## src/rtl/seg_scan_decoder.sv

```systemverilog
// Receive-side scanned 7-segment decoder.
// Watches a multiplexed common-select 7-segment bus and rebuilds the hex
// nibble shown on every digit, with per-digit valid/error flags, a change
// pulse (update) and a whole-frame pulse (frame_done).
`timescale 1ns/1ps

module seg_scan_decoder #(
    parameter int DIGITS         = 4,
    parameter int STABLE_CYCLES  = 4,
    parameter bit SEG_ACTIVE_LOW = 1'b1,
    parameter bit SEL_ACTIVE_LOW = 1'b1
) (
    input  logic                  clk,
    input  logic                  rst,
    input  logic [6:0]            seg_in,
    input  logic [DIGITS-1:0]     sel_in,
    output logic [4*DIGITS-1:0]   value,
    output logic [DIGITS-1:0]     digit_valid,
    output logic [DIGITS-1:0]     digit_error,
    output logic                  update,
    output logic                  frame_done
);

    localparam int                 RUN_W    = $clog2(STABLE_CYCLES + 1);
    localparam logic [RUN_W-1:0]   RUN_MAX  = RUN_W'(STABLE_CYCLES);
    localparam logic [RUN_W-1:0]   RUN_ARM  = RUN_W'(STABLE_CYCLES - 1);
    localparam int                 SAMPLE_W = DIGITS + 7;

    // Raw line levels that mean "nothing selected, all segments dark".
    localparam logic [DIGITS-1:0]  SEL_IDLE = {DIGITS{SEL_ACTIVE_LOW}};
    localparam logic [6:0]         SEG_IDLE = {7{SEG_ACTIVE_LOW}};
    localparam logic [6:0]         SEG_DARK = 7'h7F;

    typedef enum logic [1:0] {
        GLYPH_HEX   = 2'd0,
        GLYPH_BLANK = 2'd1,
        GLYPH_ERR   = 2'd2
    } glyph_kind_e;

    typedef struct packed {
        glyph_kind_e kind;
        logic [3:0]  code;
    } glyph_t;

    // Active-low gfedcba pattern to hex nibble; all-dark is a blank digit.
    function automatic glyph_t decode_glyph(input logic [6:0] seg);
        glyph_t g;
        g.kind = GLYPH_HEX;
        g.code = 4'h0;
        case (seg)
            7'h40: g.code = 4'h0;
            7'h79: g.code = 4'h1;
            7'h24: g.code = 4'h2;
            7'h30: g.code = 4'h3;
            7'h19: g.code = 4'h4;
            7'h12: g.code = 4'h5;
            7'h02: g.code = 4'h6;
            7'h78: g.code = 4'h7;
            7'h00: g.code = 4'h8;
            7'h10: g.code = 4'h9;
            7'h08: g.code = 4'hA;
            7'h03: g.code = 4'hB;
            7'h46: g.code = 4'hC;
            7'h21: g.code = 4'hD;
            7'h06: g.code = 4'hE;
            7'h0E: g.code = 4'hF;
            7'h7F: g.kind = GLYPH_BLANK;
            default: g.kind = GLYPH_ERR;
        endcase
        return g;
    endfunction

    // True when exactly one select line is active.
    function automatic logic is_onehot(input logic [DIGITS-1:0] v);
        int unsigned n;
        n = 0;
        for (int i = 0; i < DIGITS; i++) begin
            n = n + 32'(v[i]);
        end
        return (n == 1);
    endfunction

    logic [6:0]            seg_p0, seg_p1;
    logic [DIGITS-1:0]     sel_p0, sel_p1;
    logic [6:0]            seg_n;
    logic [DIGITS-1:0]     sel_n;
    logic [SAMPLE_W-1:0]   sample;
    logic [SAMPLE_W-1:0]   sample_p2;
    logic [RUN_W-1:0]      run;
    logic                  stable;
    logic                  capture;
    glyph_t                glyph;
    logic [4*DIGITS-1:0]   value_nx;
    logic [DIGITS-1:0]     valid_nx;
    logic [DIGITS-1:0]     error_nx;
    logic                  changed;
    logic [DIGITS-1:0]     seen;
    logic [DIGITS-1:0]     seen_nx;

    // Two-flop synchroniser; reset parks it at the idle bus level so the
    // first real sample after reset always looks like a change.
    always_ff @(posedge clk) begin
        if (rst) begin
            seg_p0 <= SEG_IDLE;
            seg_p1 <= SEG_IDLE;
            sel_p0 <= SEL_IDLE;
            sel_p1 <= SEL_IDLE;
        end else begin
            seg_p0 <= seg_in;
            seg_p1 <= seg_p0;
            sel_p0 <= sel_in;
            sel_p1 <= sel_p0;
        end
    end

    // Normalise polarity: one-hot active-high select, active-low segments.
    always_comb begin
        seg_n  = SEG_ACTIVE_LOW ? seg_p1 : ~seg_p1;
        sel_n  = SEL_ACTIVE_LOW ? ~sel_p1 : sel_p1;
        sample = {sel_n, seg_n};
        stable = (sample == sample_p2);
        // Fire only on the transition into the saturated count, so a held
        // sample captures once and never again until it changes.
        capture = stable && (run == RUN_ARM) && is_onehot(sel_n);
    end

    // Stability tracker: previous sample and saturating run-length counter.
    always_ff @(posedge clk) begin
        if (rst) begin
            sample_p2 <= {{DIGITS{1'b0}}, SEG_DARK};
            run       <= '0;
        end else begin
            sample_p2 <= sample;
            if (!stable) begin
                run <= RUN_W'(1);
            end else if (run != RUN_MAX) begin
                run <= run + RUN_W'(1);
            end
        end
    end

    // Next digit state for a capture; blank and error keep the old nibble.
    always_comb begin
        value_nx = value;
        valid_nx = digit_valid;
        error_nx = digit_error;
        glyph    = decode_glyph(seg_n);
        if (capture) begin
            for (int i = 0; i < DIGITS; i++) begin
                if (sel_n[i]) begin
                    case (glyph.kind)
                        GLYPH_HEX: begin
                            value_nx[4*i +: 4] = glyph.code;
                            valid_nx[i]        = 1'b1;
                            error_nx[i]        = 1'b0;
                        end
                        GLYPH_BLANK: begin
                            valid_nx[i] = 1'b0;
                            error_nx[i] = 1'b0;
                        end
                        default: begin
                            valid_nx[i] = 1'b0;
                            error_nx[i] = 1'b1;
                        end
                    endcase
                end
            end
        end
        changed = (value_nx != value) || (valid_nx != digit_valid) ||
                  (error_nx != digit_error);
    end

    // Frame tracking: a full mask is reported for one cycle and then
    // restarted, keeping any capture that lands in that same cycle.
    always_comb begin
        seen_nx = frame_done ? '0 : seen;
        if (capture) begin
            seen_nx = seen_nx | sel_n;
        end
    end

    assign frame_done = &seen;

    // Output registers and change pulse.
    always_ff @(posedge clk) begin
        if (rst) begin
            value       <= '0;
            digit_valid <= '0;
            digit_error <= '0;
            update      <= 1'b0;
            seen        <= '0;
        end else begin
            value       <= value_nx;
            digit_valid <= valid_nx;
            digit_error <= error_nx;
            update      <= changed;
            seen        <= seen_nx;
        end
    end

endmodule

```

## config.mk

```make
export PLATFORM = asap7
export DESIGN_NAME = seg_scan_decoder
export DESIGN_NICKNAME = d
export VERILOG_FILES = /design/src/rtl/seg_scan_decoder.sv
export SDC_FILE = /design/constraint.sdc
export NUM_CORES = 1
export LEC_CHECK = 0
export ABC_AREA = 1
export BUFFER_PORTS_ARGS = -buffer_cell BUFx2_ASAP7_75t_R
export CAP_MARGIN = 15
export CORE_MARGIN = 1
export CORE_UTILIZATION = 50
export CORNER = TC
export CTS_BUF_LIST = BUFx8_ASAP7_75t_R
export DETAILED_ROUTE_END_ITERATION = 7
export MAX_ROUTING_LAYER = M5
export PLACE_DENSITY = 0.71
export SYNTH_ARGS = -nofsm -noshare
export SYNTH_HDL_FRONTEND = slang
export SYNTH_SLANG_ARGS = --single-unit
```

## constraint.sdc

```tcl
# times in ps, capacitances in fF
create_clock -name clk -period 664 [get_ports clk]
set_clock_uncertainty 20 [all_clocks]
set_input_delay 0 -clock clk [delete_from_list [all_inputs] [get_ports clk]]
set_output_delay 0 -clock clk [all_outputs]
set_load 5 [all_outputs]
```

After elaboration in Yosys (flattened, before gate mapping):

Index checks and enable logic that the tools add are counted.

* add/sub/neg operators: 4
* $mul: 0
* divide/modulo/power cells: 0
* order comparisons: 0
* eq/ne operators: 25
* shifts and indexed selects: 0
* multiplexer cells: 27
* bitwise operators: 3
* reduce and logical (&&, ||, !) cells: 10

Operator list (count)
* one-hot mux 4 bit (15 select lines): 1
* two-way mux 4 bit: 12
* equality test 7 bit (second input constant): 5
* equality test 7 x 5 -> 1 bit (second input constant): 3
* equality test 7 x 6 -> 1 bit (second input constant): 3
* two-way mux 16 bit: 1
* != test 16 bit: 1
* OR reduction 16 bit: 1
* equality test 7 x 2 -> 1 bit (second input constant): 2
* equality test 7 x 4 -> 1 bit (second input constant): 2
* two-way mux 1 bit: 12
* equality test 11 bit: 1
* != test 4 bit: 2
* equality test 7 x 3 -> 1 bit (second input constant): 1
* zero test 7 bit: 1
* adder 3 x 1 -> 4 bit: 1
* equality test 4 x 1 -> 1 bit (second input constant): 1
* NOT 4 bit: 1
* bitwise OR 4 bit: 1
* one-hot mux 2 bit (2 select lines): 1
* AND reduction 4 bit: 1
* OR reduction 2 bit: 2
* adder 2 x 1 -> 3 bit: 1
* adder 3 x 1 -> 3 bit (second input constant): 1
* 9 further kinds: 11

* register bits: 65
* latch bits: 0
* RAM bits: 0
* bits in read-only memories: 0
* input bits: 13
* logic and storage cells: 81
* memories kept: 0

Longest topological paths before layout:

Gate-level depths: netlist of the first run.

* word-level depth: 10
* gate-level depth with buffers: 18
* gate-level depth less buffers: 17

Worst setup path before layout of the first run:

No wires, ideal clock.

* kind: register to register
* start point: register seg_p1[0] (netlist: seg_n[0])
* end point: register update
* setup time: 20.8 ps
* arrival time: 399.5 ps
* slack: 223.7 ps
* stages on the path, launching flop included: 17
* period minus slack after synthesis: 440.3 ps
* cells stage by stage: DFFHQNx1 -> INVx2 -> NOR2x1 -> NAND2x1 -> NOR2x1 -> INVx1 -> NAND3x2 -> NOR2x2 -> NAND2x2 -> NAND3x2 -> BUFx6f -> OR3x1 -> NAND2x1 -> NOR2x1 -> NAND2x1 -> NOR2x1 -> AOI21x1

* cells in the longest elaborated chain, start to end: 10
* elaborated cells between the ends (all ways): 52
* those cells by class: eq/ne (21); mux (23); reduce/logical (8)

Ends and longest elaborated chain
* start, declared: RTL line 83 `logic [6:0] seg_p0, seg_p1;`
* start signal, assigned: RTL line 110 `seg_p1 <= seg_p0;`
* equality test 7 x 4 -> 1 bit, or another cell as far along: RTL line 50 `case (seg)`
* OR reduction 16 bit (no line)
* one-hot mux 2 bit (2 select lines): RTL line 50
* zero test 2 bit or equality test 2 x 1 -> 1 bit (tied branches): RTL line 151 `case (glyph.kind)`
* two-way mux 4 bit, or another cell as far along: RTL line 151
* two-way mux 4 bit, or another cell as far along: RTL line 150 `if (sel_n[i]) begin`
* two-way mux 16 bit, or another cell as far along: RTL line 148 `if (capture) begin`
* != test 16 bit, or another cell as far along: RTL line 169 `changed = (value_nx != value) || (valid_nx != digit_valid) ||`
* logical OR 1 bit or != test 4 bit (tied branches): RTL line 169, 170
* logical OR 1 bit *: RTL line 169
* end signal, assigned: RTL line 196 `update <= changed;`
* end, declared: RTL line 20 `output logic update,`

Every way passes the cells marked *; elsewhere a longest branch is shown, timed or not.
A chain may end at the register's enable or synchronous reset.

Worst setup path after layout of the first run:

* start point: register seg_p1[6] (netlist: seg_n[6])
* end point: register update

Same word-level chain as after synthesis.

==> results of run 1 <==
-- layer usage --
metal	share of wire (%)	global-route usage, %	up-vias
M4	5.8	2.49	26
M5	2.5	2.82	0
M6	0	-	0
M2	41	16.3	1840
M1	-	-	1516
M7	0	-	-
M3	51	15.0	125
-- flip-flops by register name, summed over array words and instances, names as in the netlist, 3 cells and up --
name / cells
digit_error: 4
digit_valid: 4
run: 3
sample_p2: 11
seen: 4
seg_n: 7
seg_p0: 7
sel_p0: 4
sel_p1: 4
value: 16
-- placed cells by master, fill, tap and decap left out, drive strengths merged, types with 2 or more instances in the layout --
master / Yosys / final
OAI21: 10 / 10
INV: 64 / 69
NAND2: 86 / 86
NOR2: 53 / 53
AOI21: 2 / 2
BUF: 20 / 95
OA21: 6 / 6
XOR2: 8 / 8
NAND3: 21 / 21
DFFHQN: 65 / 65
XNOR2: 5 / 5
OR2: 12 / 12
AOI211: 5 / 5
NOR3: 16 / 16
AO21: 4 / 4
OA211: 21 / 21
AND2: 9 / 9
OR3: 19 / 19
AND3: 6 / 6
-- power by group through the flow --
stage	Sequential, mW	Clock (mW)	Combinational, mW
2_1_floorplan	0.123	0	0.0225
3_3_place_gp	0.125	0	0.0220
3_5_place_dp	0.125	0	0.0221
4_1_cts	0.121	0.0992	0.0267
5_1_grt	0.121	0.103	0.0279
6_report	0.121	0.0980	0.0267
-- metrics by stage --
step / total power [mW] / hold slack (ps)
floorplan: 0.146 / -9.88
global placement: 0.147 / 6.32
detailed placement: 0.147 / 6.44
CTS: 0.247 / 7.87
global route: 0.252 / 11.1
finish: 0.246 / 9.50
-- tightest hold or removal path, cell delays in order --
cell and delay (ps):
BUFx2 13, BUFx2 15, BUFx2 32, NOR2x1 20, AND3x1 16
-- Yosys cell counts, types with 7 or more instances --
| master | count | share of area, % |
|---|---|---|
| NAND2x1 | 80 | 13 |
| DFFHQNx1 | 65 | 34 |
| INVx1 | 60 | 4.7 |
| NOR2x1 | 50 | 7.9 |
| OA211x2 | 21 | 4.4 |
| OR3x1 | 19 | 3.0 |
| NOR3x1 | 16 | 4.6 |
| NAND3x1 | 15 | 4.3 |
| OR2x2 | 12 | 1.9 |
| OAI21x1 | 10 | 2.1 |
| BUFx2 | 8 | 1.0 |
| XOR2x2 | 8 | 2.3 |
| BUFx6f | 7 | 1.8 |
-- cell families after synthesis --
group | after synthesis
compound gates | 49
xor+xnor | 13
buf+inv | 84
flops | 65
simple gates | 224
-- final cells by class --
cell class / count / share of cell area (%)
timing repair buffer: 86 / 9.76
clock buffer: 9 / 2.45
sequential: 65 / 29.4
clock inverter: 6 / 1.13
multi-input combinational: 286 / 49.3
tap: 76 / 3.44
inverter: 64 / 4.44
-- what timing repair did --
action	CTS	global route
endpoints found under the setup margin	0	0
hold endpoints to repair	18	0
hold buffers	47	0
-- worst min path at each step --
stage / endpoint / startpoint / slack, ps
global route: run[1]$_SDFFE_PP0P_ / rst / 11
detailed placement: seg_p0[3]$_SDFF_PP1_ / seg_in[3] / 6
finish: run[1]$_SDFFE_PP0P_ / rst / 9
floorplan: seg_p0[0]$_SDFF_PP1_ / seg_in[0] / -10
global placement: seg_p0[3]$_SDFF_PP1_ / seg_in[3] / 6
CTS: run[1]$_SDFFE_PP0P_ / rst / 8
==> metrics.md, run 1 <==
| Metric | Value |
|---|---|
| Top delay family on crit path | `simple AND/OR/NAND/NOR gates` |
| Vias | `3,507` |
| Detailed placer's ending HPWL | `658 um` |
| CP Max Fanout | `17` |
| Worst VDD drop | `2.18 mV` |
| Final Instance Area | `64.4 um2` |
| DRC Markers | `0` |
| Final ANT Viol Nets | `0` |
| Mapped cell area | `55.7 um2` |
| Sw power | `0.0657 mW` |
| Port bufs | `38` |
| Syn avg cell area | `0.128 um2` |
| Wire length on M2 | `372 um` |
| Clk slew on worst S/H paths | `16 ps` |
| DR iter-0 viols | `89` |
| IO Pins | `39` |
| Final setup margin | `146 ps` |
| Count of final setup violators | `0` |
| Layout cell share with drive strength beyond 1 | `35.1%` |
| Fin crit share | `78.1%` |
| Reg power frac | `49.3%` |
| Required time of the critical path | `685 ps` |
| Setup Fix Bufs, Post-CTS | `0` |
| N_diodes | `0` |
| Ys async rst share | `0%` |
| Cell Count, Final, Fillers Out | `592` |
| Worst skew pair latency | `54 ps` |
| Final Hold Viols | `0` |
| Root Driver | `BUFx8` |
| WP data arrival | `540 ps` |
| Clock Sinks | `65` |
| Total CTS buffers | `9` |
| Xor and xnor area share after synthesis | `3.74%` |
| First drt pass iteration count | `3` |
| Internal Power | `0.180 mW` |
| Placement Setup Slack | `144 ps` |
| Cell row count | `38` |
| DIE AREA | `158 um2` |
| CTS tree | `built` |
| Register Area | `19.0 um2` |
| End point of the critical path | `update$_SDFF_PP0_` |
| Syn nets | `448` |
| Measured slew at the worst slew-check pin | `129 ps` |
| Placed cells | `530` |
| RePlAce Congestion | `0.541` |
| Final wirelength | `909 um` |
| CP max stage cell | `DFFHQNx1` |
| Sequential-to-total area share from yosys stat | `34.0%` |
| Filler cells | `561` |
| Vias per cell | `5.92` |
| Nets | `525` |
| Buf+Inv Stages, Crit Path | `3` |
| Core ar. | `107 um2` |
| Routed wl M4 | `53 um` |
| Total gr overflow | `0` |
| Pins Over Slew Limit | `0` |
| CP startpoint kind | `register` |
| Worst Hold Depth | `5` |
| Synth Register Bits | `65` |
| Leak Pwr | `57.4 nW` |
| R2r worst-path depth | `16` |
| Largest net degree at the start of global routing | `48` |
| Primary FF master, synth | `DFFHQNx1` |
| Worst R2R End | `update$_SDFF_PP0_` |
| Largest family of logic cells by synthesized area | `simple AND/OR/NAND/NOR gates` |
| Area occupied by multi-input gates | `31.8 um2` |
| Register-to-register setup slack | `146 ps` |
| CP Capture Type | `register` |
| Status | `completed` |
| Resized cells post-CTS | `0` |
| Area Growth Syn to Fin | `15.6%` |
| Global-route wire length before repair | `1550 um` |
| Initial Utilization | `51.8%` |
| P per Cell Area | `3820 nW/um2` |
| Setup TNS | `0 ps` |
| Reg2reg start | `seg_n[6]$_SDFF_PP1_` |
| Clock power frac | `39.9%` |
| M3 WL post-DR | `460 um` |
| Largest stage delay on the critical path | `92 ps` |
| Unrepaired setup endpoints after global routing | `false` |
| Routed wire length per instance | `1.54 um` |
| Gate power share | `10.8%` |
| Mapped Cells | `435` |
| Die Width | `12.6 um` |
| Crit path time final | `518 ps` |
| Critical Path, Cell by Cell | `NAND2x2 -> INVx1 -> NAND2x1 -> NOR2x1 -> INVx1 -> NAND3x2 -> NOR2x2 -> NAND2x2 -> NAND3x2 -> INVx1 -> NAND3x1 -> NAND2x1 -> NOR2x1 -> NAND3x1 -> NOR2x1 -> AOI21x1` |
| # Max-Cap Violations | `0` |
| Max Freq | `1930 MHz` |
| Adder-Cell Fraction of Synth Area | `0%` |
| Setup CP Type | `reg2reg` |
| GRT Total Usage | `9.75%` |
| Final core occ | `59.9%` |
| Relative slew slack | `59.6%` |
| Worst setup path startpoint | `seg_n[6]$_SDFF_PP1_` |
| HP Class | `in2reg` |
| Sw frac | `26.7%` |
| Vias in the first global route | `3,441` |
| Die height | `12.6 um` |
| Simple-gate portion of the synthesized area | `42.8%` |
| Clock Path Buffers | `2` |
| Distinct cells, synth | `30` |
| Yosys warnings | `1` |
| H-Tree Depth | `3` |
| Compound-Gate Fraction of Synth Area | `10.5%` |
| DP Area | `58.6 um2` |
| Critical Path Stages | `16` |
Note: power is estimated with default switching activity, not from simulation.
==> inputs of run 2 (changes only) <==
==> constraint.sdc (replaced) <==
# times in ps, capacitances in fF
create_clock -name clk -period 530 [get_ports clk]
set_clock_uncertainty 20 [all_clocks]
set_input_delay 0 -clock clk [delete_from_list [all_inputs] [get_ports clk]]
set_output_delay 0 -clock clk [all_outputs]
set_load 5 [all_outputs]
==> run 2 against run 1 <==
Final cell count rose by 1.4%. Global-route usage rose by 0.38 points. Sequential share of layout area decreased by 0.20 points. Core utilization grew 0.41 points. Fmax is 5.4% higher. Largest cell class unchanged. Critical path depth stayed put. Clock-buffer cell count unchanged.
==> metrics.md, run 2 (synthesis gave the netlist of run 1 again) <==
| Metric | Value |
|---|---|
| HP Class | `in2reg` |
| Final ANT Viol Nets | `0 (unchanged)` |
| N_diodes | `0 (unchanged)` |
| Global-route wire length before repair | `1600 um (+3.8%)` |
| DIE AREA | `158 um2 (unchanged)` |
| Unrepaired setup endpoints after global routing | `false` |
| Initial Utilization | `51.8% (unchanged)` |
| H-Tree Depth | `3 (unchanged)` |
| P per Cell Area | `4770 nW/um2 (+25%)` |
| Worst VDD drop | `2.81 mV (+29%)` |
| Count of final setup violators | `0 (unchanged)` |
| Total gr overflow | `0 (unchanged)` |
| Worst skew pair latency | `54 ps (about the same)` |
| Critical Path, Cell by Cell | `NAND2x2 -> INVx2 -> NAND2x1 -> NOR2x1 -> NOR2x1 -> NAND2x1 -> NOR2x2 -> NAND2x2 -> NAND3x2 -> BUFx3 -> OR3x1 -> NAND2x1 -> NOR2x1 -> NAND2x1 -> NOR2x1 -> AOI21x1` |
| Crit path time final | `492 ps (-26.7 ps)` |
| First drt pass iteration count | `4 (+1)` |
| WP data arrival | `513 ps (-27 ps)` |
| # Max-Cap Violations | `0 (unchanged)` |
| Final Total Pwr | `0.309 mW (+26%)` |
| Largest regs | `value (16), sample_p2 (11)` |
| Vias | `3,593 (+2.5%)` |
| Final wirelength | `944 um (+3.9%)` |
| Largest net degree at the start of global routing | `31 (-35%)` |
| Vias per cell | `5.99 (+1.1%)` |
| Die height | `12.6 um (unchanged)` |
| Largest Register | `value` |
| CTS tree | `built` |
| Final Hold Viols | `0 (unchanged)` |
| Core ar. | `107 um2 (unchanged)` |
| Port bufs | `38 (unchanged)` |
| IO Pins | `39 (unchanged)` |
| Commonest non-fill, non-tap cell in the layout | `BUFx2` |
| Setup Fix Bufs, Post-CTS | `0 (unchanged)` |
| Total CTS buffers | `9 (unchanged)` |
| Status | `completed` |
| Max Freq | `2030 MHz (+5.4%)` |
| CP Capture Type | `register` |
| Measured slew at the worst slew-check pin | `179 ps (+49.7 ps)` |
| Final core occ | `60.3% (+0.41 points)` |
| CP Max Fanout | `14 (-3)` |
| R2r worst-path depth | `16 (unchanged)` |
| Cell Count, Final, Fillers Out | `600 (+1.4%)` |
| Relative slew slack | `44.0% (-16 points)` |
| Cell row count | `38 (unchanged)` |
| Root Driver | `BUFx8` |
| Resized cells post-CTS | `0 (unchanged)` |
| DRC Markers | `0 (unchanged)` |
| Required time of the critical path | `551 ps (-134 ps)` |
| Clk slew on worst S/H paths | `15 ps (about the same)` |
| Commonest cells after routing, fill and taps aside | `85 x BUFx2, 80 x NAND2x1, 65 x DFFHQNx1` |
| Nets | `532 (+1.3%)` |
| Detailed placer's ending HPWL | `698 um (+6.1%)` |
| Layout cell share with drive strength beyond 1 | `36.1% (+0.99 points)` |
| Max reg flops | `16 (unchanged)` |
| Largest stage delay on the critical path | `87 ps (-5 ps)` |
| Routed wire length per instance | `1.57 um (+2.5%)` |
| CP max stage cell | `DFFHQNx1` |
| Fin crit share | `92.8% (+15 points)` |
| Hold_ws | `12.1 ps (+2.60 ps)` |
| Leak Pwr | `58.7 nW (+2.1%)` |
| Area Growth Syn to Fin | `16.4%` |
| Die Width | `12.6 um (unchanged)` |
| Clock Sinks | `65 (unchanged)` |
| DR iter-0 viols | `45 (-49%)` |
| Setup CP Type | `reg2reg` |
| Setup TNS | `0 ps (unchanged)` |
| Clock Path Buffers | `2 (unchanged)` |
| # hold bufs at CTS | `47 (unchanged)` |
| Pins Over Slew Limit | `0 (unchanged)` |
| Worst Hold Depth | `5 (unchanged)` |
| RePlAce Congestion | `0.543 (+0.35%)` |
| CP startpoint kind | `register` |
| Placed cells | `537 (+1.3%)` |
| GRT Total Usage | `10.1% (+0.38 points)` |
| Vias in the first global route | `3,516 (+2.2%)` |
run 2: path summary, 6_finish.rpt:
kind	startpoint	endpoint	slack [ps]
max	seg_n[3]$_SDFF_PP1_	update$_SDFF_PP0_	38
min	rst	run[1]$_SDFFE_PP0P_	12
max reg2reg	seg_n[3]$_SDFF_PP1_	update$_SDFF_PP0_	38
min reg2reg	seg_p0[4]$_SDFF_PP1_	seg_n[4]$_SDFF_PP1_	23
run 2: area by class of cell:
cell class | count | area (um2)
clock inverter | 7 | 0.554
clock buffer | 9 | 1.57
fill | 544 | 42.7
sequential | 65 | 19.0
inverter | 64 | 2.86
multi-input combinational | 286 | 31.8
timing repair buffer | 93 | 6.90
tap | 76 | 2.22
run 2: metal layers:
metal | vias to the layer above | GRT usage (%) | wire, um
M7 | - | - | 0
M1 | 1531 | - | -
M5 | 0 | 2.06 | 18
M3 | 120 | 16.1 | 484
M6 | 0 | - | 0
M2 | 1912 | 16.4 | 380
M4 | 30 | 3.33 | 60
run 2: through the flow:
step	setup WS, ps	area [um2]
floorplan	89.7	55.7
global placement	39.8	59.3
detailed placement	34.8	59.3
CTS	38.0	64.8
global route	17.2	64.8
finish	38.4	64.8
run 2: critical path: cells and delay by family, from the launching register on:
family | cells | cell delay (ps)
AND/OR/NAND/NOR | 13 | 302
AO/OA/AOI/OAI | 1 | 12
flip-flops | 1 | 87
buffers and inverters | 2 | 49
run 2: where the power goes:
part           internal, mW  switching [mW]  total (mW)
registers             0.148         0.00327       0.152
clock network        0.0631          0.0602       0.123
logic                0.0150          0.0195      0.0345
